This run uses the IHP SG13G2 PDK with a modified .lib file. The gates' delay, capacitance and power values were changed, so the results differ from those of the original IHP SG13G2. The other PDK files (.lef, .gds, wire RC) are unchanged.

==> src/rtl/sim_finish_ctrl.sv <==
// Design-side simulation finish controller: arbitrates finish requests, waits for a quiet
// drain window, then raises a sticky finish level. Optional watchdog: SIM_WATCHDOG_EN.
module sim_finish_ctrl #(
   parameter int unsigned NSRC            = 4,
   parameter int unsigned CODE_W          = 8,
   parameter int unsigned DRAIN_CYCLES    = 16,
   parameter int unsigned WATCHDOG_CYCLES = 1000000
) (
   input  logic                     CLK,
   input  logic                     RST,
   input  logic [NSRC-1:0]          req_valid,
   input  logic [NSRC*CODE_W-1:0]   req_code,
   output logic [NSRC-1:0]          req_ready,
   input  logic                     quiesce_in,
   output logic [31:0]              cycle_count,
   output logic [1:0]               state,
   output logic                     finish,
   output logic [CODE_W-1:0]        finish_code,
   output logic [3:0]               finish_src,
   output logic                     timeout
);

   typedef enum logic [1:0] {
      StIdle  = 2'd0,
      StRun   = 2'd1,
      StDrain = 2'd2,
      StDone  = 2'd3
   } state_e;

   state_e              state_q;
   logic [31:0]         drain_cnt_q;
   logic [NSRC-1:0]     win_oh;
   logic [CODE_W-1:0]   win_code;
   logic [3:0]          win_src;

   // Scan from the top so the lowest-index requester is the last (winning) assignment.
   always_comb begin
      win_oh   = '0;
      win_code = '0;
      win_src  = '0;
      for (int i = int'(NSRC) - 1; i >= 0; i--) begin
         if (req_valid[i]) begin
            win_oh    = '0;
            win_oh[i] = 1'b1;
            win_code  = req_code[i*CODE_W +: CODE_W];
            win_src   = 4'(i);
         end
      end
   end

   assign state = state_q;

   always_ff @(posedge CLK) begin
      if (RST) begin
         state_q     <= StIdle;
         req_ready   <= '0;
         cycle_count <= '0;
         finish      <= 1'b0;
         finish_code <= '0;
         finish_src  <= '0;
         drain_cnt_q <= '0;
`ifdef SIM_WATCHDOG_EN
         timeout     <= 1'b0;
`endif
      end else begin
         req_ready <= '0;
         unique case (state_q)
            StIdle: state_q <= StRun;
            StRun, StDrain: begin
`ifdef SIM_WATCHDOG_EN
               // Watchdog pre-empts any acceptance or drain progress on the same edge.
               if (cycle_count == WATCHDOG_CYCLES) begin
                  state_q     <= StDone;
                  finish      <= 1'b1;
                  timeout     <= 1'b1;
                  finish_code <= '1;
                  finish_src  <= 4'hF;
               end else
`endif
               begin
                  if (cycle_count != '1) cycle_count <= cycle_count + 32'd1;
                  if (state_q == StRun) begin
                     if (|req_valid) begin
                        req_ready   <= win_oh;
                        finish_code <= win_code;
                        finish_src  <= win_src;
                        drain_cnt_q <= DRAIN_CYCLES;
                        state_q     <= StDrain;
                     end
                  end else if (!quiesce_in) begin
                     drain_cnt_q <= DRAIN_CYCLES;
                  end else if (drain_cnt_q == '0) begin
                     state_q <= StDone;
                     finish  <= 1'b1;
                  end else begin
                     drain_cnt_q <= drain_cnt_q - 32'd1;
                  end
               end
            end
            StDone: begin
            end
         endcase
      end
   end

`ifndef SIM_WATCHDOG_EN
   // No watchdog in this build; the limit parameter has no effect.
   assign timeout = 1'b0 && (WATCHDOG_CYCLES != 0);
`endif

endmodule
==> config.mk <==
export PLATFORM = ihp-sg13g2
export DESIGN_NAME = sim_finish_ctrl
export DESIGN_NICKNAME = d
export VERILOG_FILES = /design/src/rtl/sim_finish_ctrl.sv
export SDC_FILE = /design/constraint.sdc
export NUM_CORES = 1
export LEC_CHECK = 0
export BUFFER_PORTS_ARGS = -buffer_cell sg13g2_buf_2
export CAP_MARGIN = 15
export CELL_PAD_IN_SITES_DETAIL_PLACEMENT = 1
export CELL_PAD_IN_SITES_GLOBAL_PLACEMENT = 2
export CORE_MARGIN = 22
export CORE_UTILIZATION = 35
export CTS_BUF_LIST = sg13g2_buf_16
export DETAILED_ROUTE_END_ITERATION = 6
export GPL_ROUTABILITY_DRIVEN = 0
export HOLD_SLACK_MARGIN = 0.03
export LIB_FILES = /design/modified/sg13g2_stdcell_typ_1p20V_25C.lib
export PLACE_DENSITY = 0.78
export SYNTH_ARGS = -nofsm -noshare
export SYNTH_HDL_FRONTEND = slang
export SYNTH_SLANG_ARGS = --single-unit
==> constraint.sdc <==
create_clock -name CLK -period 3.5 [get_ports CLK]
set_input_delay 0.175 -clock CLK [delete_from_list [all_inputs] [get_ports CLK]]
set_output_delay 0.175 -clock CLK [all_outputs]
set_load 0.01 [all_outputs]
==> ihp-sg13g2_excerpts/config.mk <==
# Excerpt of ihp-sg13g2/config.mk
# A value set with ?= is a default, which the design's own settings replace.
export DONT_USE_CELLS += \
sg13g2_lgcp_1 \
sg13g2_sighold \
sg13g2_slgcp_1 \
sg13g2_dfrbp_2
export IO_PLACER_V ?= Metal2
export IO_PLACER_H ?= Metal3
export MIN_ROUTING_LAYER    ?= Metal2
export MAX_ROUTING_LAYER    ?= Metal5
==> ihp-sg13g2_excerpts/tech.lef <==
# Excerpt of ihp-sg13g2/lef/sg13g2_tech.lef
LAYER Metal2
  TYPE ROUTING ;
  DIRECTION VERTICAL ;
  PITCH 0.48 ;
  WIDTH 0.20 ;
END Metal2
LAYER Metal3
  TYPE ROUTING ;
  DIRECTION HORIZONTAL ;
  PITCH 0.42 ;
  WIDTH 0.20 ;
END Metal3
LAYER Metal4
  TYPE ROUTING ;
  DIRECTION VERTICAL ;
  PITCH 0.48 ;
  WIDTH 0.20 ;
END Metal4
LAYER Metal5
  TYPE ROUTING ;
  DIRECTION HORIZONTAL ;
  PITCH 0.42 ;
  WIDTH 0.20 ;
END Metal5
# Excerpt of ihp-sg13g2/lef/sg13g2_stdcell.lef
SITE CoreSite
  CLASS CORE ;
  SIZE 0.48 BY 3.78 ;
END CoreSite
==> ihp-sg13g2_excerpts/setRC.tcl <==
# Excerpt of ihp-sg13g2/setRC.tcl
# Resistance in kohm and capacitance in pF, per um of wire. Final timing uses extracted values instead.
set_layer_rc -layer Metal2 -resistance 2.53519E-03 -capacitance 1.69121E-04
set_layer_rc -layer Metal3 -resistance 1.54329E-03 -capacitance 1.82832E-04
set_layer_rc -layer Metal4 -resistance 6.31424E-04 -capacitance 1.66454E-04
set_layer_rc -layer Metal5 -resistance 6.84051E-04 -capacitance 8.57431E-05
set_wire_rc -signal -resistance 2.07259E-03 -capacitance 1.73072E-04
set_wire_rc -clock -resistance 2.48603E-03 -capacitance 1.44812E-04
==> ihp-sg13g2_excerpts/modified/cells.lib <==
/* modified .lib: these are not the original PDK's values */
/* Excerpt of the modified library that the flow read. It holds, for a selection of cell families,
   the type with the most instances after synthesis (run 1). Some cells of the worst setup path
   after layout (run 1) are included. Delay tables are given for some arcs of that path, cut to the
   rows and columns near its slews and loads. Of an arc's conditions, only those that set its delay
   on the path are kept. The other tables are samples, cut to their first index points. Other cells,
   attributes and tables are omitted. */
/* /design/modified/sg13g2_stdcell_typ_1p20V_25C.lib (modified) */
library (sg13g2_stdcell_typ_1p20V_25C) {
  delay_model : table_lookup;
  capacitive_load_unit (1,pf);
  leakage_power_unit : "1pW";
  time_unit : "1ns";
  voltage_unit : "1V";
  nom_voltage : 1.2;
  power_lut_template (POWER_7x7ds1) {
    variable_1 : input_transition_time;
    variable_2 : total_output_net_capacitance;
  }
  lu_table_template (TIMING_DELAY_7x7ds1) {
    variable_1 : input_net_transition;
    variable_2 : total_output_net_capacitance;
  }
  power_lut_template (passive_POWER_7x1ds1) {
    variable_1 : input_transition_time;
  }
  cell (sg13g2_a21oi_1) {
    area : 9.072;
    cell_leakage_power : 72.1205;
    pin (Y) {
      direction : "output";
      function : "!((A1*A2)+B1)";
      timing () {
        related_pin : "A1";
        timing_sense : negative_unate;
        timing_type : combinational;
        cell_rise (TIMING_DELAY_7x7ds1) {
          index_1 ("0.0186, 0.0966, 0.174");
          index_2 ("0.001, 0.0234");
          values ( \
            "0.050663, 0.192999", \
            "0.0784596, 0.228055", \
            "0.0936755, 0.257528" \
          );
        }
      }
      internal_power () {
        related_pin : "B1";
        rise_power (POWER_7x7ds1) {
          index_1 ("0.0186, 0.0966");
          index_2 ("0.001, 0.0234, 0.039");
          values ( \
            "0.00229297, 0.00275047, 0.00270826", \
            "0.00223219, 0.00249601, 0.00254512" \
          );
        }
      }
    }
    pin (A1) {
      direction : "input";
      capacitance : 0.00289336;
    }
    pin (A2) {
      direction : "input";
      capacitance : 0.00292751;
    }
    pin (B1) {
      direction : "input";
      capacitance : 0.00276316;
    }
  }
  cell (sg13g2_and2_1) {
    area : 9.072;
    cell_leakage_power : 81.1899;
    pin (X) {
      direction : "output";
      function : "(A*B)";
      timing () {
        related_pin : "B";
        timing_sense : positive_unate;
        timing_type : combinational;
        cell_rise (TIMING_DELAY_7x7ds1) {
          index_1 ("0.174, 0.3294, 0.6408");
          index_2 ("0.001, 0.0234");
          values ( \
            "0.125317, 0.197564", \
            "0.156329, 0.23115", \
            "0.198793, 0.281506" \
          );
        }
      }
    }
    pin (A) {
      direction : "input";
      capacitance : 0.00300022;
    }
    pin (B) {
      direction : "input";
      capacitance : 0.00299262;
    }
  }
  cell (sg13g2_buf_1) {
    area : 7.2576;
    cell_leakage_power : 82.7377;
    pin (X) {
      direction : "output";
      function : "A";
      timing () {
        related_pin : "A";
        timing_sense : positive_unate;
        timing_type : combinational;
        cell_rise (TIMING_DELAY_7x7ds1) {
          index_1 ("0.0186, 0.0966, 0.174");
          index_2 ("0.001, 0.0234");
          values ( \
            "0.0437368, 0.101477", \
            "0.0730174, 0.131321", \
            "0.0913334, 0.150286" \
          );
        }
      }
    }
    pin (A) {
      direction : "input";
      capacitance : 0.00251236;
    }
  }
  cell (sg13g2_dfrbpq_1) {
    area : 48.9888;
    cell_leakage_power : 321.625;
    pin (Q) {
      direction : "output";
      function : "IQ";
      timing () {
        related_pin : "CLK";
        timing_sense : non_unate;
        timing_type : rising_edge;
        cell_rise (TIMING_DELAY_7x7ds1) {
          index_1 ("0.0186, 0.0966, 0.174");
          index_2 ("0.0234, 0.039");
          values ( \
            "0.310178, 0.370821", \
            "0.363583, 0.424388", \
            "0.39935, 0.460139" \
          );
        }
      }
    }
    pin (CLK) {
      direction : "input";
      capacitance : 0.00329592;
      internal_power () {
        rise_power (passive_POWER_7x1ds1) {
          index_1 ("0.0186, 0.0966, 0.174");
          values ( \
            "0.012041, 0.0116199, 0.0116487" \
          );
        }
      }
    }
    pin (D) {
      direction : "input";
      capacitance : 0.00168935;
    }
    pin (RESET_B) {
      direction : "input";
      capacitance : 0.00605313;
    }
    ff (IQ,IQN) {
      clear : "RESET_B'";
      clocked_on : "CLK";
      next_state : "D";
    }
  }
  cell (sg13g2_inv_1) {
    area : 5.4432;
    cell_leakage_power : 27.7214;
    pin (Y) {
      direction : "output";
      function : "!(A)";
      timing () {
        related_pin : "A";
        timing_sense : negative_unate;
        timing_type : combinational;
        cell_rise (TIMING_DELAY_7x7ds1) {
          index_1 ("0.0186, 0.0966");
          index_2 ("0.001, 0.0234, 0.039");
          values ( \
            "0.0170687, 0.0704644, 0.106354", \
            "0.0330617, 0.105725, 0.143044" \
          );
        }
      }
    }
    pin (A) {
      direction : "input";
      capacitance : 0.00289612;
    }
  }
  cell (sg13g2_mux2_1) {
    area : 18.144;
    cell_leakage_power : 103.462;
    pin (X) {
      direction : "output";
      function : "(!S*A0)+(S*A1)";
      timing () {
        related_pin : "A0";
        timing_sense : positive_unate;
        timing_type : combinational;
        cell_rise (TIMING_DELAY_7x7ds1) {
          index_1 ("0.0186, 0.0966, 0.174");
          index_2 ("0.001, 0.0234, 0.039");
          values ( \
            "0.104202, 0.197346, 0.255893", \
            "0.151042, 0.244625, 0.3033", \
            "0.182917, 0.277677, 0.336541" \
          );
        }
      }
    }
    pin (A0) {
      direction : "input";
      capacitance : 0.00297519;
    }
    pin (A1) {
      direction : "input";
      capacitance : 0.00308653;
    }
    pin (S) {
      direction : "input";
      capacitance : 0.00540383;
    }
  }
  cell (sg13g2_nand2_1) {
    area : 7.2576;
    cell_leakage_power : 42.2477;
    pin (Y) {
      direction : "output";
      function : "!(A*B)";
    }
    pin (A) {
      direction : "input";
      capacitance : 0.00265506;
    }
    pin (B) {
      direction : "input";
      capacitance : 0.00273987;
    }
  }
  cell (sg13g2_nand4_1) {
    area : 10.8864;
    pin (Y) {
      direction : "output";
      function : "!(A*B*C*D)";
      timing () {
        related_pin : "D";
        timing_sense : negative_unate;
        timing_type : combinational;
        cell_fall (TIMING_DELAY_7x7ds1) {
          index_1 ("0.0186, 0.0966");
          index_2 ("0.0234, 0.039");
          values ( \
            "0.315677, 0.463961", \
            "0.350882, 0.499603" \
          );
        }
      }
    }
    pin (A) {
      direction : "input";
      capacitance : 0.00264135;
    }
    pin (B) {
      direction : "input";
      capacitance : 0.00276951;
    }
    pin (C) {
      direction : "input";
      capacitance : 0.00278674;
    }
    pin (D) {
      direction : "input";
      capacitance : 0.00275939;
    }
  }
  cell (sg13g2_nor2_1) {
    area : 7.2576;
    cell_leakage_power : 33.1694;
    pin (Y) {
      direction : "output";
      function : "!(A+B)";
      timing () {
        related_pin : "B";
        timing_sense : negative_unate;
        timing_type : combinational;
        cell_fall (TIMING_DELAY_7x7ds1) {
          index_1 ("0.0966, 0.174");
          index_2 ("0.001, 0.0234");
          values ( \
            "0.0462203, 0.128166", \
            "0.0583617, 0.164948" \
          );
        }
      }
      internal_power () {
        related_pin : "B";
        rise_power (POWER_7x7ds1) {
          index_1 ("0.0186, 0.0966, 0.174");
          index_2 ("0.001, 0.0234, 0.039");
          values ( \
            "0.00223291, 0.00265055, 0.00265306", \
            "0.00214952, 0.00239736, 0.00243286", \
            "0.00230356, 0.00237525, 0.00239428" \
          );
        }
      }
    }
    pin (A) {
      direction : "input";
      capacitance : 0.00243254;
    }
    pin (B) {
      direction : "input";
      capacitance : 0.00233525;
    }
  }
  cell (sg13g2_o21ai_1) {
    area : 9.072;
    cell_leakage_power : 97.5128;
    pin (Y) {
      direction : "output";
      function : "!((A1+A2)*B1)";
      timing () {
        related_pin : "A1";
        timing_sense : negative_unate;
        timing_type : combinational;
        cell_rise (TIMING_DELAY_7x7ds1) {
          index_1 ("0.0186, 0.0966, 0.174");
          index_2 ("0.001, 0.0234, 0.039");
          values ( \
            "0.0574837, 0.192319, 0.284646", \
            "0.0819995, 0.220188, 0.312758", \
            "0.0979402, 0.244038, 0.336947" \
          );
        }
      }
    }
    pin (A1) {
      direction : "input";
      capacitance : 0.00289953;
    }
    pin (A2) {
      direction : "input";
      capacitance : 0.00287292;
    }
    pin (B1) {
      direction : "input";
      capacitance : 0.00276028;
    }
  }
  cell (sg13g2_or4_1) {
    area : 14.5152;
    cell_leakage_power : 85.6352;
    pin (X) {
      direction : "output";
      function : "(A+B+C+D)";
      timing () {
        related_pin : "A";
        timing_sense : positive_unate;
        timing_type : combinational;
        cell_rise (TIMING_DELAY_7x7ds1) {
          index_1 ("0.0186, 0.0966, 0.174");
          index_2 ("0.001, 0.0234, 0.039");
          values ( \
            "0.068901, 0.139935, 0.185004", \
            "0.112843, 0.18372, 0.228804", \
            "0.143207, 0.215344, 0.260264" \
          );
        }
      }
    }
    pin (A) {
      direction : "input";
      capacitance : 0.00266549;
    }
    pin (B) {
      direction : "input";
      capacitance : 0.00257206;
    }
    pin (C) {
      direction : "input";
      capacitance : 0.00253832;
    }
    pin (D) {
      direction : "input";
      capacitance : 0.00245376;
    }
  }
  cell (sg13g2_tiehi) {
    area : 7.2576;
    cell_leakage_power : 25.5491;
    pin (L_HI) {
      direction : "output";
      function : "1";
    }
  }
  cell (sg13g2_xnor2_1) {
    area : 14.5152;
    pin (Y) {
      direction : "output";
      function : "!(A^B)";
      timing () {
        related_pin : "B";
        timing_sense : positive_unate;
        timing_type : combinational;
        when : "A";
        cell_rise (TIMING_DELAY_7x7ds1) {
          index_1 ("0.174, 0.3294");
          index_2 ("0.001, 0.0234, 0.039");
          values ( \
            "0.177651, 0.27872, 0.342103", \
            "0.221676, 0.32639, 0.389468" \
          );
        }
      }
    }
    pin (A) {
      direction : "input";
      capacitance : 0.00539692;
    }
    pin (B) {
      direction : "input";
      capacitance : 0.00488478;
    }
  }
  cell (sg13g2_xor2_1) {
    area : 14.5152;
    cell_leakage_power : 86.864;
    pin (X) {
      direction : "output";
      function : "(A^B)";
      timing () {
        related_pin : "A";
        timing_sense : positive_unate;
        timing_type : combinational;
        when : "!B";
        cell_rise (TIMING_DELAY_7x7ds1) {
          index_1 ("0.174, 0.3294");
          index_2 ("0.0234, 0.039");
          values ( \
            "0.388516, 0.520642", \
            "0.441067, 0.572853" \
          );
        }
      }
    }
    pin (A) {
      direction : "input";
      capacitance : 0.00551546;
    }
    pin (B) {
      direction : "input";
      capacitance : 0.00493019;
    }
  }
}
Results with the modified .lib:
Yosys cells after proc, flatten, opt, wreduce, memory -nomap -nowiden
Index checks and enable logic that the tools add are counted.
- add/subtract/negate cells: 2
- $mul: 0
- div/mod/pow operators: 0
- magnitude comparators: 0
- equality and inequality tests: 8
- shift operators: 0
- multiplexer cells: 21
- bitwise gates (word level): 3
- reductions and logical operators: 14
- operators by type and width (operator ; number):
    two-way mux 32 bit ; 4
    adder 32 x 1 -> 32 bit (second input constant) ; 1
    zero test 32 bit ; 1
    two-way mux 8 bit ; 4
    != test 32 bit (second input constant) ; 1
    subtractor 32 x 1 -> 32 bit (second input constant) ; 1
    two-way mux 4 bit ; 4
    two-way mux 2 bit ; 6
    != test 3 bit (second input constant) ; 4
    AND reduction 4 bit ; 2
    OR reduction 4 bit ; 2
    OR reduction 7 bit ; 1
    AND reduction 3 bit ; 2
    OR reduction 6 bit ; 1
    OR reduction 5 bit ; 1
    case mux 2 bit (2 select lines) ; 1
    two-way mux 3 bit ; 1
    NOT 1 bit ; 3
    == test 2 x 1 -> 1 bit (second input constant) ; 1
    == test 2 bit (second input constant) ; 1
    zero test 2 bit ; 1
    != test 2 x 1 -> 1 bit (second input constant) ; 1
    AND reduction 2 bit ; 1
    nonzero test 2 bit ; 1
    2 further kinds ; 2
- bits in registers: 83
- bits in latches: 0
- RAM bits: 0
- ROM bits: 0
- input bits: 39
- output and inout port bits: 52
- word-level logic and storage cells: 58
- memories kept: 0

Longest topological paths before layout
Gate-level depths: netlist (run 1).
- word-level depth: 5
- gate-level depth with buffers: 10
- depth with buffers taken out: 6

Worst setup path before layout (run 1)
No wires, ideal clock.
- path kind: register -> register
- start: register cycle_count[11]
- end: register cycle_count[26]
- data arrival time: 1377 ps
- required time: 3328 ps
- setup slack: 1951 ps
- cell stages (with the launch flop): 10
- path buffers: 3
- clock period less this slack: 1549 ps
- cells stage by stage: dfrbpq_1 > and3_1 > buf_1 > and4_1 > buf_1 > nand4_1 > buf_1 > nor4_1 > xnor2_1 > nor2_1
- word-level cells in the longest chain between the ends: 2
- RTL lines (element ; line ; RTL):
    start: declaration ; 15 ; output logic [31:0] cycle_count,
    start signal: assignment ; 81 ; if (cycle_count != '1) cycle_count <= cycle_count + 32'd1;
    parallel branches: the longest is 2 deep, another holds adder 32 x 1 -> 32 bit ; -- ;
Parallel ways; which one is timed is not known.
A chain may end at the register's enable or synchronous reset.

Worst setup path after layout (run 1)
- start: register state_q[0] (netlist: state[0])
- end: register cycle_count[25]
- word-level cells in the longest chain between the ends: 3
- RTL lines (element ; line ; RTL):
    start: declaration ; 30 ; state_e state_q;
    start signal: assignment ; 55 ; state_q <= StIdle;
    start signal: assignment ; 68 ; StIdle: state_q <= StRun;
    start signal: assignment ; 88 ; state_q <= StDrain;
    == test 2 x 1 -> 1 bit or == test 2 bit (tied branches) ; 67 ; unique case (state_q)
    OR reduction 2 bit * ; 67 ;
    AND reduction 2 bit (no line) * ; -- ;
Mark *: on every way between the ends. The rest lies on a longest branch, timed or not.

Cells and area after synthesis (run 1), for the excerpt's cell types
- cells by type (library cell ; number ; area of all instances (sq um)):
    dfrbpq_1 ; 81 ; 3968.1
    nor2_1 ; 65 ; 471.7
    a21oi_1 ; 50 ; 453.6
    o21ai_1 ; 44 ; 399.2
    buf_1 ; 33 ; 239.5
    inv_1 ; 28 ; 152.4
    nand2_1 ; 25 ; 181.4
    nand4_1 ; 22 ; 239.5
    xor2_1 ; 21 ; 304.8
    and2_1 ; 13 ; 117.9
    xnor2_1 ; 8 ; 116.1
    or4_1 ; 4 ; 58.1
    mux2_1 ; 1 ; 18.1
    tiehi ; 1 ; 7.3
    other types (21) ; 127 ; 1486.0
    all cells ; 523 ; 8213.8

Slew, load and delay along the final worst setup path (run 1)
Loads are pin plus wire capacitance. Wire resistance can move a delay away from a plain table lookup.
- path kind: register -> register
- launch clock arrival: 0.1906 ns
- arcs (library cell ; arc ; transitions ; wire delay to the input (ns) ; input transition (ns) ; load capacitance (pF) ; arc delay (ns) ; output arrival (ns)):
    dfrbpq_1 ; CLK to Q ; rise to rise ; 0.0000 ; 0.0216 ; 0.0295 ; 0.3358 ; 0.5264
    xor2_1 ; A to X ; rise to rise ; 0.0004 ; 0.1754 ; 0.0353 ; 0.4888 ; 1.0156
    and2_1 ; B to X ; rise to rise ; 0.0012 ; 0.4579 ; 0.0038 ; 0.1834 ; 1.2002
    nand4_1 ; D to Y ; rise to fall ; 0.0000 ; 0.0411 ; 0.0293 ; 0.3814 ; 1.5817
    nor3_1 ; C to Y ; fall to rise ; 0.0010 ; 0.4160 ; 0.0100 ; 0.2553 ; 1.8380
    xnor2_1 ; B to Y ; rise to rise ; 0.0001 ; 0.2244 ; 0.0037 ; 0.2043 ; 2.0424
    nor2_1 ; B to Y ; rise to fall ; 0.0000 ; 0.1376 ; 0.0038 ; 0.0646 ; 2.1070
- data arrival time: 2.1071 ns
- required time: 3.5258 ns
- setup slack: 1.4188 ns

Results with the modified .lib:
==> key figures, run 1 <==
Worst setup path
  • Crit-path leading delay family: simple AND/OR/NAND/NOR gates
  • Nature of the critical path startpoint: register
  • Arrival time of data at the critical path endpoint: around 2100 ps
  • Maximum cell stage delay along the critical path: 490 ps
  • Buf/Inv on CP: 0
  • Path type of the worst setup path: reg2reg
  • Cell type of the slowest stage on the worst timing path: xor2_1
  • Critical Path Sink: cycle_count[25]
  • Required time reported for the critical path endpoint: 3530 ps
  • Capturing element type of the critical path: register
  • Critical path cell sequence: xor2_1 > and2_1 > nand4_1 > nor3_1 > xnor2_1 > nor2_1
  • Worst Reg-to-Reg Cells: 6
  • Flop-to-flop setup slack: 1420 ps
  • Origin of the worst setup path: state[0]
  • Cell depth of the worst setup path: 6
  • R2r endpoint: cycle_count[25]
  • Launching point of the worst reg2reg path: state[0]
  • Worst-path maximum fanout: 7

Timing
  • Slew at the pin closest to its max-slew limit: 458 ps
  • Final setup violating endpoints: 0
  • Final critical-path required period: 2080 ps
  • Pins over their fanout limit: 1
  • Count of final max-slew check failures: 0
  • Worst slew margin relative to its limit: 81.7%
  • Total negative setup slack: 0 ps
  • Final worst-path cycle share: 59.5%
  • Count of endpoints failing hold in the final timing report: 0
  • Achievable Freq: 0.480 GHz
  • Setup repair after global routing missed its margin: no
  • Largest clock skew in the final design: 8.43 ps

Power
  • Maximum vdd ir drop: 18.5 mV
  • Leakage power total: 369 nW
  • Power per Cell Area: 323 nW/um^2
  • Total power of the final layout: 3.34 mW

Final layout
  • Share of layout cells above drive strength 1: 16.7%
  • Commonest cells after routing, fill and taps aside: 87 x buf_2, 81 x dfrbpq_1, 81 x tiehi, 65 x nor2_1, 50 x a21oi_1
  • Number of inserted diodes: 0
  • NumNets Final: between 700 and 800
  • Relative area change from synthesis to final layout: 26.2%
  • Leading cell type in the layout, fill and taps excluded: buf_2

Floorplan
  • Floorplan row count: 40
  • Die H: 197 um
  • Initial cell density of the core: 35.6%
  • Number of top-level pins: 91
  • Floorplan die area: 38900 um^2
  • Die span in x: between 150 and 200 um
  • Area of the core: approximately 23000 um^2
  • Number of tap instances: 0

Global routing
  • Grt ovf: 0
  • Global-route wire length before repair: just over 30000 um
  • Via count of the first global-routing pass: 4394
  • Global-route usage over all layers: 6.76%
  • Pin count of the biggest net entering global routing: 17
  • Number of antenna violations at the first check in global routing: 0

Clock network
  • Setup repair bufs after CTS: 0
  • Largest buffer count on any clock path: 2
  • Number of clock sinks: a little over 80
  • Inserted Clock Buffers: 17
  • Clock latency at the later pin of the worst-skew pair: 200 ps
  • TritonCTS clock tree: built
  • Cells resized by post-CTS repair: 0
  • Clock tree root driver cell: buf_16
  • Clock transition at the register clock pins on the worst setup and hold paths after CTS: around 20 ps
  • # hold bufs at CTS: 0
  • CTS H-Tree Depth: 4

Synth
  • Sequential element share of the synthesized area: between 40% and 50%
  • Count of warnings emitted by yosys: 1
  • Flip-flop and latch count after synthesis: 81
  • Synth Cell Area: between 8000 and 9000 um^2
  • Count of different cell masters after synthesis: 35
  • Top flip-flop cell by instance count after synthesis: dfrbpq_1
  • Cells after Synth: 523
  • Per-instance average area after synthesis: ~16 um^2

Placement
  • Placed wire-length estimate: 15300 um
  • Buffers added on ports: 87

Detailed routing
  • Routed Wire Length: 19200 um
  • DR vias/cell: 5.69
  • Vias after detailed routing: 4078
  • Average routed wire per standard cell: between 20 and 30 um
  • Residual DRC: 0
  • Drt pass-1 iters: 4
  • DRC violation total after the first TritonRoute iteration: 190
  • Antenna viol nets, final: 0

Hold path
  • Hold WC Path Type: in2reg

Run status
  • Run status: finished, violations left
  • Failing checks: fanout limit

Flow run
  • Count of maximum capacitance violations: 0
-- per-layer routing --
layer   share of wire, %  routed length (um)  global-route usage (%)  vias up
Metal4              0.73                 141                       0        3
Metal3                39                7550                    9.54       33
Metal2                60               11500                    18.5     1852
Metal1                 -                   -                       -     2190
Metal5             0.073                  14                       0        -
-- cells by family after synthesis --
kind of cell,count (synthesis),share of synthesized area (%)
muxes,1,0.221
DFF,81,48.3
AOI/OAI and AO/OA,116,14.2
and+or+nand+nor,229,26.4
xor gates and xnor gates,29,5.12
other,2,0.177
buffers and inverters,65,5.57
-- stage by stage --
stage	area, um^2	setup WS, ps	hold slack, ps	utilization [%]	std cells
5_1_grt	10400	1270	167	44.9	717
3_5_place_dp	9510	1460	376	41.2	685
2_1_floorplan	8810	1950	345	-	605
6_report	10400	1420	177	44.9	717
3_3_place_gp	9510	1550	371	41.2	685
4_1_cts	10400	1470	155	44.9	717
-- state kept, by name (all words and copies together) (netlist names) --
signal	flops
cycle_count	32
drain_cnt_q	32
finish	1
finish_code	8
finish_src	2
req_ready	4
state	2
-- worst min-delay path by stage --
stage                             from              end  cells past startpoint
final                     req_valid[2]     req_ready[2]                      2
after global routing      req_valid[2]     req_ready[2]                      2
after CTS                 req_valid[2]     req_ready[2]                      2
after detailed placement  req_valid[2]     req_ready[2]                      2
after global placement             RST  cycle_count[22]                      2
after floorplan             quiesce_in  drain_cnt_q[23]                      2
-- cells in the mapped netlist, types with 7 or more instances --
| cell | instances | area (um^2) |
|---|---|---|
| dfrbpq_1 | 81 | 3970 |
| nor2_1 | 65 | 472 |
| nor4_1 | 10 | 109 |
| a221oi_1 | 14 | 203 |
| a21oi_1 | 50 | 454 |
| nand2b_1 | 16 | 145 |
| nand4_1 | 22 | 240 |
| and2_1 | 13 | 118 |
| xnor2_1 | 8 | 116 |
| inv_1 | 28 | 152 |
| nand2_1 | 25 | 181 |
| a21oi_2 | 7 | 102 |
| and4_1 | 9 | 131 |
| o21ai_1 | 44 | 399 |
| nor3_1 | 24 | 218 |
| xor2_1 | 21 | 305 |
| buf_1 | 33 | 240 |
| and3_1 | 9 | 114 |
| nand3_1 | 13 | 118 |
-- layout make-up --
type	instances	area, um^2
clock buffers	17	771
fillers	1642	12700
tie cells	84	610
inverters	28	152
multi-input cells	375	3770
clock inverters	15	81.6
repair buffers	117	1010
flip-flops and latches	81	3970
-- power breakdown --
| part | switching [mW] | total [mW] | internal, mW |
|---|---|---|---|
| combinational | 0.289 | 0.473 | 0.184 |
| sequential | 0.0355 | 1.49 | 1.46 |
| clock | 0.349 | 1.38 | 1.03 |
Note: power is estimated with default switching activity, not from simulation.
==> inputs of run 2 (changes only) <==
--- a/config.mk
+++ b/config.mk
@@ -10,13 +10,13 @@
 export CELL_PAD_IN_SITES_DETAIL_PLACEMENT = 1
 export CELL_PAD_IN_SITES_GLOBAL_PLACEMENT = 2
 export CORE_MARGIN = 22
-export CORE_UTILIZATION = 35
+export CORE_UTILIZATION = 33
 export CTS_BUF_LIST = sg13g2_buf_16
 export DETAILED_ROUTE_END_ITERATION = 6
 export GPL_ROUTABILITY_DRIVEN = 0
 export HOLD_SLACK_MARGIN = 0.03
 export LIB_FILES = /design/modified/sg13g2_stdcell_typ_1p20V_25C.lib
-export PLACE_DENSITY = 0.78
+export PLACE_DENSITY = 0.77
 export SYNTH_ARGS = -nofsm -noshare
 export SYNTH_HDL_FRONTEND = slang
 export SYNTH_SLANG_ARGS = --single-unit
==> constraint.sdc (replaced) <==
create_clock -name CLK -period 1.7 [get_ports CLK]
set_input_delay 0.085 -clock CLK [delete_from_list [all_inputs] [get_ports CLK]]
set_output_delay 0.085 -clock CLK [all_outputs]
set_load 0.01 [all_outputs]
Results with the modified .lib:
==> run 2 against run 1 <==
The flow still finishes with violations (fanout limit); sequential share of layout area down 1.8 points; largest cell class unchanged; global-route usage is essentially flat; critical endpoint is now cycle_count[3]; die area grew 4.7%; hold slack worse by 88 ps; sequential cell count is the same.
==> key figures, run 2 (synthesis results as in run 1) <==
Power
  • Maximum vdd ir drop: 13.2 mV (-28%)
  • Power per Cell Area: 651 nW/um^2 (+100%)
  • Leakage power total: 390 nW (+5.7%)
  • Total power of the final layout: 7.12 mW (+110%)

Detailed routing
  • Drt pass-1 iters: 4 (unchanged)
  • DRC violation total after the first TritonRoute iteration: 198 (+4.2%)
  • Antenna viol nets, final: 0 (unchanged)
  • DR vias/cell: 5.66 (-0.53%)
  • Routed length on Metal4: 304 um (+120%)
  • Metal2 routed wirelength after detailed routing: 11700 um (+1.4%)
  • Residual DRC: 0 (unchanged)
  • Routed Wire Length: 20100 um (+4.7%)
  • Total Metal3 wirelength after detailed routing: 8150 um (+7.9%)
  • Vias after detailed routing: 4390 (+7.7%)
  • Average routed wire per standard cell: 25.9 um (-3.3%)

Global routing
  • Grt ovf: 0 (unchanged)
  • Global-route usage over all layers: 6.75% (-0.0076 points)
  • Number of antenna violations at the first check in global routing: 0 (unchanged)
  • Global-route wire length before repair: 31700 um (+5.0%)
  • Pin count of the biggest net entering global routing: 17 (unchanged)
  • Via count of the first global-routing pass: 4630 (+5.4%)

Final layout
  • Commonest cells after routing, fill and taps aside: 94 x buf_2, 81 x tiehi, 80 x buf_1, 73 x dfrbpq_1, 63 x nor2_1
  • Non-filler cells, final: 776 (+8.2%)
  • Regs by FF count: cycle_count (32), drain_cnt_q (32), finish_code (8)
  • Number of inserted diodes: 0 (unchanged)
  • Post-layout utilization of the core: 44.8% (-0.14 points)
  • Non-Filler Cell Area, Final: 10900 um^2 (+5.4%)
  • NumNets Final: 802 (+7.9%)
  • Leading cell type in the layout, fill and taps excluded: buf_2
  • Share of layout cells above drive strength 1: 19.2% (+2.5 points)
  • Relative area change from synthesis to final layout: 33.0%

Clock network
  • Clock transition at the register clock pins on the worst setup and hold paths after CTS: 20 ps (about the same)
  • CTS H-Tree Depth: 4 (unchanged)
  • Clock latency at the later pin of the worst-skew pair: 200 ps (about the same)
  • Inserted Clock Buffers: 17 (unchanged)
  • # hold bufs at CTS: 0 (unchanged)
  • Largest buffer count on any clock path: 2 (unchanged)
  • Clock tree root driver cell: buf_16
  • Number of clock sinks: 81 (unchanged)
  • TritonCTS clock tree: built

Worst setup path
  • Flop-to-flop setup slack: 100 ps (-1320 ps)
  • Cell depth of the worst setup path: 8 (+2)
  • Path type of the worst setup path: reg2reg
  • Worst-path maximum fanout: 8 (+1)
  • Arrival time of data at the critical path endpoint: 1630 ps (-480 ps)
  • Buf/Inv on CP: 2 (+2)
  • Worst Reg-to-Reg Cells: 8 (+2)
  • Required time reported for the critical path endpoint: 1730 ps (-1800 ps)
  • Crit-path leading delay family: simple AND/OR/NAND/NOR gates
  • Cell type of the slowest stage on the worst timing path: dfrbpq_2
  • Capturing element type of the critical path: register
  • Critical path cell sequence: nand4_1 > buf_1 > nor4_1 > nand4_1 > buf_1 > nand4_1 > xor2_1 > nor2_1
  • Most frequent cell on the critical path: nand4_1
  • Nature of the critical path startpoint: register
  • Maximum cell stage delay along the critical path: 280 ps (-210 ps)

Floorplan
  • Floorplan row count: 41 (+2.5%)
  • Number of tap instances: 0 (unchanged)
  • Number of top-level pins: 91 (unchanged)
  • Die span in x: 202 um (+2.3%)
  • Area of the core: 24400 um^2 (+5.7%)
  • Initial cell density of the core: 33.7% (-1.9 points)
  • Die H: 202 um (+2.3%)
  • Floorplan die area: 40700 um^2 (+4.7%)

Timing
  • Count of endpoints failing hold in the final timing report: 0 (unchanged)
  • Worst slew margin relative to its limit: 90.4% (+8.6 points)
  • Final worst-path cycle share: 94.2% (+35 points)
  • Final setup violating endpoints: 0 (unchanged)
  • Achievable Freq: 0.624 GHz (+30%)
  • Largest clock skew in the final design: 4.63 ps (-3.80 ps)
  • Count of final max-slew check failures: 0 (unchanged)
  • Hold Slack: 88.7 ps (-88.1 ps)
  • Worst Slack Setup Final: 98.3 ps (-1320 ps)
  • Total negative setup slack: 0 ps (unchanged)
  • Pins over their fanout limit: 1 (unchanged)
  • Slew at the pin closest to its max-slew limit: 241 ps (-217 ps)
  • Final critical-path required period: 1600 ps (-479 ps)

Placement
  • Pre-CTS setup slack: -24.7 ps (-1480 ps)
  • Number of placed instances with taps included: 736 (+7.4%)
  • Buffers added on ports: 87 (unchanged)
  • Placed wire-length estimate: 15900 um (+3.4%)
  • Total placed instance area: 9920 um^2 (+4.3%)

Flow run
  • Count of maximum capacitance violations: 0 (unchanged)

Hold path
  • WHS Path Cells: 2 (unchanged)
  • Hold WC Path Type: in2reg

Run status
  • Run status: finished, violations left
  • Failing checks: fanout limit
run 2: cell types whose count changed in the layout (fill, tap and decap cells not counted), moves of 4 or more:
| cell | before | now |
|---|---|---|
| buf_1 | 30 | 80 |
| buf_2 | 87 | 94 |
| dfrbpq_1 | 81 | 73 |
| dfrbpq_2 | 0 | 8 |
| nor4_1 | 10 | 6 |
| nor4_2 | 4 | 8 |
run 2: path summary, 6_finish.rpt:
| check | startpoint | to |
|---|---|---|
| max | cycle_count[3] | cycle_count[3] |
| min reg2reg | drain_cnt_q[31] | drain_cnt_q[31] |
| max reg2reg | cycle_count[3] | cycle_count[3] |
| min | req_valid[2] | req_ready[2] |
run 2: final cells by class:
class / count / area, um^2
Sequential cell: 81 / 3980
Fill cell: 1755 / 13500
Multi-Input combinational cell: 375 / 3840
Inverter: 28 / 152
Timing Repair Buffer: 176 / 1480
Clock inverter: 15 / 81.6
Tie cell: 84 / 610
Clock buffer: 17 / 771
run 2: report_power, final:
group / switching [mW] / internal (mW) / total (mW)
clock network: 0.725 / 2.12 / 2.85
registers: 0.0627 / 3.00 / 3.06
logic: 0.654 / 0.553 / 1.21
total: 1.44 / 5.67 / 7.12
run 2: worst reg2reg max path, delay by kind of cell, from the launching register on:
kind / cells / stage delay, ps
and+or+nand+nor: 5 / 700
xor gates and xnor gates: 1 / 190
buffers and inverters: 2 / 270
DFF: 1 / 280
run 2: layer usage:
metal	global-route usage, %	part of all wire, %	vias to the layer above
Metal5	0	0	-
Metal1	-	-	2313
Metal3	9.77	41	50
Metal2	18.1	58	2027
Metal4	0.0537	1.5	0
run 2: timing repair:
item                       in CTS  in global routing
gates resized for setup         3                 19
setup endpoints to repair      11                 43
pin swaps                       2                 16
setup buffers                   2                  6
==> inputs of run 3 (changes only) <==
--- a/config.mk
+++ b/config.mk
@@ -10,13 +10,14 @@
 export CELL_PAD_IN_SITES_DETAIL_PLACEMENT = 1
 export CELL_PAD_IN_SITES_GLOBAL_PLACEMENT = 2
 export CORE_MARGIN = 22
-export CORE_UTILIZATION = 33
+export CORE_UTILIZATION = 35
 export CTS_BUF_LIST = sg13g2_buf_16
+export CTS_CLUSTER_DIAMETER = 60
 export DETAILED_ROUTE_END_ITERATION = 6
 export GPL_ROUTABILITY_DRIVEN = 0
 export HOLD_SLACK_MARGIN = 0.03
 export LIB_FILES = /design/modified/sg13g2_stdcell_typ_1p20V_25C.lib
-export PLACE_DENSITY = 0.77
+export PLACE_DENSITY = 0.78
 export SYNTH_ARGS = -nofsm -noshare
 export SYNTH_HDL_FRONTEND = slang
 export SYNTH_SLANG_ARGS = --single-unit
==> constraint.sdc (replaced) <==
create_clock -name CLK -period 1.9 [get_ports CLK]
set_input_delay 0.095 -clock CLK [delete_from_list [all_inputs] [get_ports CLK]]
set_output_delay 0.095 -clock CLK [all_outputs]
set_load 0.01 [all_outputs]
Results with the modified .lib:
==> run 3 against run 2 <==
The run still ends with fanout limit unresolved; global-route usage increased by 0.14 points; design area down 3.0%; via count decreased by 4.4%; non-clock buffer count is 31 lower; wire length fell by 3.3%; count of clock-buffer cells in the layout did not move; total power decreased by 12%; sequential share of layout area up 0.97 points; sequential power fell by 10%; largest power group unchanged.
==> key figures, run 3 (synthesis results as in run 1) <==
Worst setup path
  • Arrival time of data at the critical path endpoint: 1780 ps (+150 ps)
  • Crit-path leading delay family: simple AND/OR/NAND/NOR gates
  • Flop-to-flop setup slack: 130 ps (+30 ps)
  • Path type of the worst setup path: reg2reg
  • Nature of the critical path startpoint: register
  • Cell type of the slowest stage on the worst timing path: dfrbpq_1
  • Worst-path maximum fanout: 5 (-3)
  • Buf/Inv on CP: 2 (unchanged)
  • Capturing element type of the critical path: register
  • Critical path cell sequence: and4_1 > nand4_1 > buf_1 > buf_1 > nor4_2 > nand4_1 > xor2_1 > nor2_1
  • Maximum cell stage delay along the critical path: 310 ps (+30 ps)
  • Required time reported for the critical path endpoint: 1910 ps (+180 ps)

Clock network
  • Largest buffer count on any clock path: 2 (unchanged)
  • Clock tree root driver cell: buf_16
  • Clock transition at the register clock pins on the worst setup and hold paths after CTS: 20 ps (about the same)
  • # hold bufs at CTS: 0 (unchanged)
  • Inserted Clock Buffers: 17 (unchanged)
  • Number of clock sinks: 81 (unchanged)
  • CTS H-Tree Depth: 4 (unchanged)
  • TritonCTS clock tree: built
  • Clock latency at the later pin of the worst-skew pair: 200 ps (about the same)

Final layout
  • Count of fill cells added during filler insertion: 1657 (-5.6%)
  • NumNets Final: 771 (-3.9%)
  • Non-Filler Cell Area, Final: 10600 um^2 (-3.0%)
  • Commonest cells after routing, fill and taps aside: 91 x buf_2, 81 x dfrbpq_1, 81 x tiehi, 65 x nor2_1, 54 x buf_1
  • Share of layout cells above drive strength 1: 17.3% (-1.9 points)
  • Relative area change from synthesis to final layout: 29.0%
  • Non-filler cells, final: 745 (-4.0%)
  • Regs by FF count: cycle_count (32), drain_cnt_q (32), finish_code (8)
  • Leading cell type in the layout, fill and taps excluded: buf_2
  • Number of inserted diodes: 0 (unchanged)

Detailed routing
  • Routed length on Metal4: 156 um (-49%)
  • DRC violation total after the first TritonRoute iteration: 185 (-6.6%)
  • Routed Wire Length: 19500 um (-3.3%)
  • Top routing layer in use: Metal4
  • Metal2 routed wirelength after detailed routing: 11900 um (+2.1%)
  • Total Metal3 wirelength after detailed routing: 7390 um (-9.3%)
  • Average routed wire per standard cell: 26.1 um (+0.76%)
  • Residual DRC: 0 (unchanged)
  • Drt pass-1 iters: 4 (unchanged)
  • Vias after detailed routing: 4195 (-4.4%)
  • DR vias/cell: 5.63 (-0.47%)
  • Antenna viol nets, final: 0 (unchanged)

Power
  • Internal: 4.97 mW (-12%)
  • Part of the total power dissipated in combinational logic: 15.2% (-1.8 points)
  • Leakage power total: 361 nW (-7.3%)
  • Power per Cell Area: 588 nW/um^2 (-9.8%)
  • Maximum vdd ir drop: 7.59 mV (-43%)
  • Power spent charging and discharging nets: 1.26 mW (-13%)
  • Total power of the final layout: 6.23 mW (-12%)
  • Clock group share of total power: 40.7% (+0.7 points)
  • Sw Share: 20.2% (-0.099 points)
  • Register share of total power: 44.0% (+1.0 points)

Timing
  • Largest clock skew in the final design: 7.32 ps (+2.69 ps)
  • Final worst-path cycle share: 93.3% (-0.88 points)
  • Count of endpoints failing hold in the final timing report: 0 (unchanged)
  • Count of final max-slew check failures: 0 (unchanged)
  • Achievable Freq: 0.564 GHz (-9.7%)
  • Worst slew margin relative to its limit: 83.3% (-7.1 points)
  • Pins over their fanout limit: 1 (unchanged)
  • Final critical-path required period: 1770 ps (+172 ps)
  • Hold Slack: 86.0 ps (-2.68 ps)
  • Total negative setup slack: 0 ps (unchanged)
  • Final setup violating endpoints: 0 (unchanged)
  • Slew at the pin closest to its max-slew limit: 418 ps (+177 ps)

Global routing
  • Global-route usage over all layers: 6.88% (+0.14 points)
  • Via count of the first global-routing pass: 4487 (-3.1%)
  • Grt ovf: 0 (unchanged)
  • Pin count of the biggest net entering global routing: 17 (unchanged)
  • Number of antenna violations at the first check in global routing: 0 (unchanged)
  • Global-route wire length before repair: 30500 um (-4.0%)

Floorplan
  • Die H: 197 um (-2.3%)
  • Initial cell density of the core: 35.6% (+1.9 points)
  • Area of the core: 23100 um^2 (-5.4%)
  • Number of tap instances: 0 (unchanged)
  • Die span in x: 197 um (-2.3%)
  • Floorplan die area: 38900 um^2 (-4.5%)
  • Number of top-level pins: 91 (unchanged)
  • Floorplan row count: 40 (-2.4%)

Placement
  • Total placed instance area: 9690 um^2 (-2.3%)
  • Placed wire-length estimate: 15400 um (-2.6%)
  • Buffers added on ports: 87 (unchanged)
  • Number of placed instances with taps included: 709 (-3.7%)

Run status
  • Failing checks: fanout limit
  • Run status: finished, violations left

Hold path
  • Hold WC Path Type: in2reg

Flow run
  • Count of maximum capacitance violations: 0 (unchanged)
-- run 3: repair_timing --
item,4_1_cts,5_1_grt
setup buffers,0,4
endpoints found under the setup margin,0,17
gates resized for setup,0,6
-- run 3: power by group through the flow --
stage	clock network [mW]	logic [mW]	registers [mW]
after detailed placement	0	0.937	2.76
final	2.54	0.949	2.74
after CTS	2.58	0.943	2.74
after global routing	2.65	1.06	2.75
after global placement	0	0.911	2.76
after floorplan	0	0.632	2.75
-- run 3: worst paths after layout --
kind	start	to	cells after the start
hold / removal	RST	cycle_count[19]	2
hold reg to reg	drain_cnt_q[31]	drain_cnt_q[31]	2
setup reg to reg	cycle_count[2]	cycle_count[21]	8
setup / recovery	cycle_count[2]	cycle_count[21]	8
-- run 3: metrics by stage --
step	setup WS (ps)	util [%]
after global routing	-28.5	45.9
after CTS	59.1	45.7
final	127	45.9
after detailed placement	111	42.0
after global placement	175	42.0
after floorplan	351	-
-- run 3: cell type report --
class | count | area, um^2 | area share, %
Sequential cell | 81 | 3970 | 37.4
Multi-Input combinational cell | 375 | 3800 | 35.8
Timing Repair Buffer | 145 | 1220 | 11.5
Clock buffer | 17 | 771 | 7.27
Tie cell | 84 | 610 | 5.75
Inverter | 28 | 152 | 1.44
Clock inverter | 15 | 81.6 | 0.770
-- run 3: layer usage --
metal	track usage, %	vias to the layer above
Metal2	19.2	1907
Metal3	9.51	42
Metal5	0	-
Metal4	0	0
Metal1	-	2246
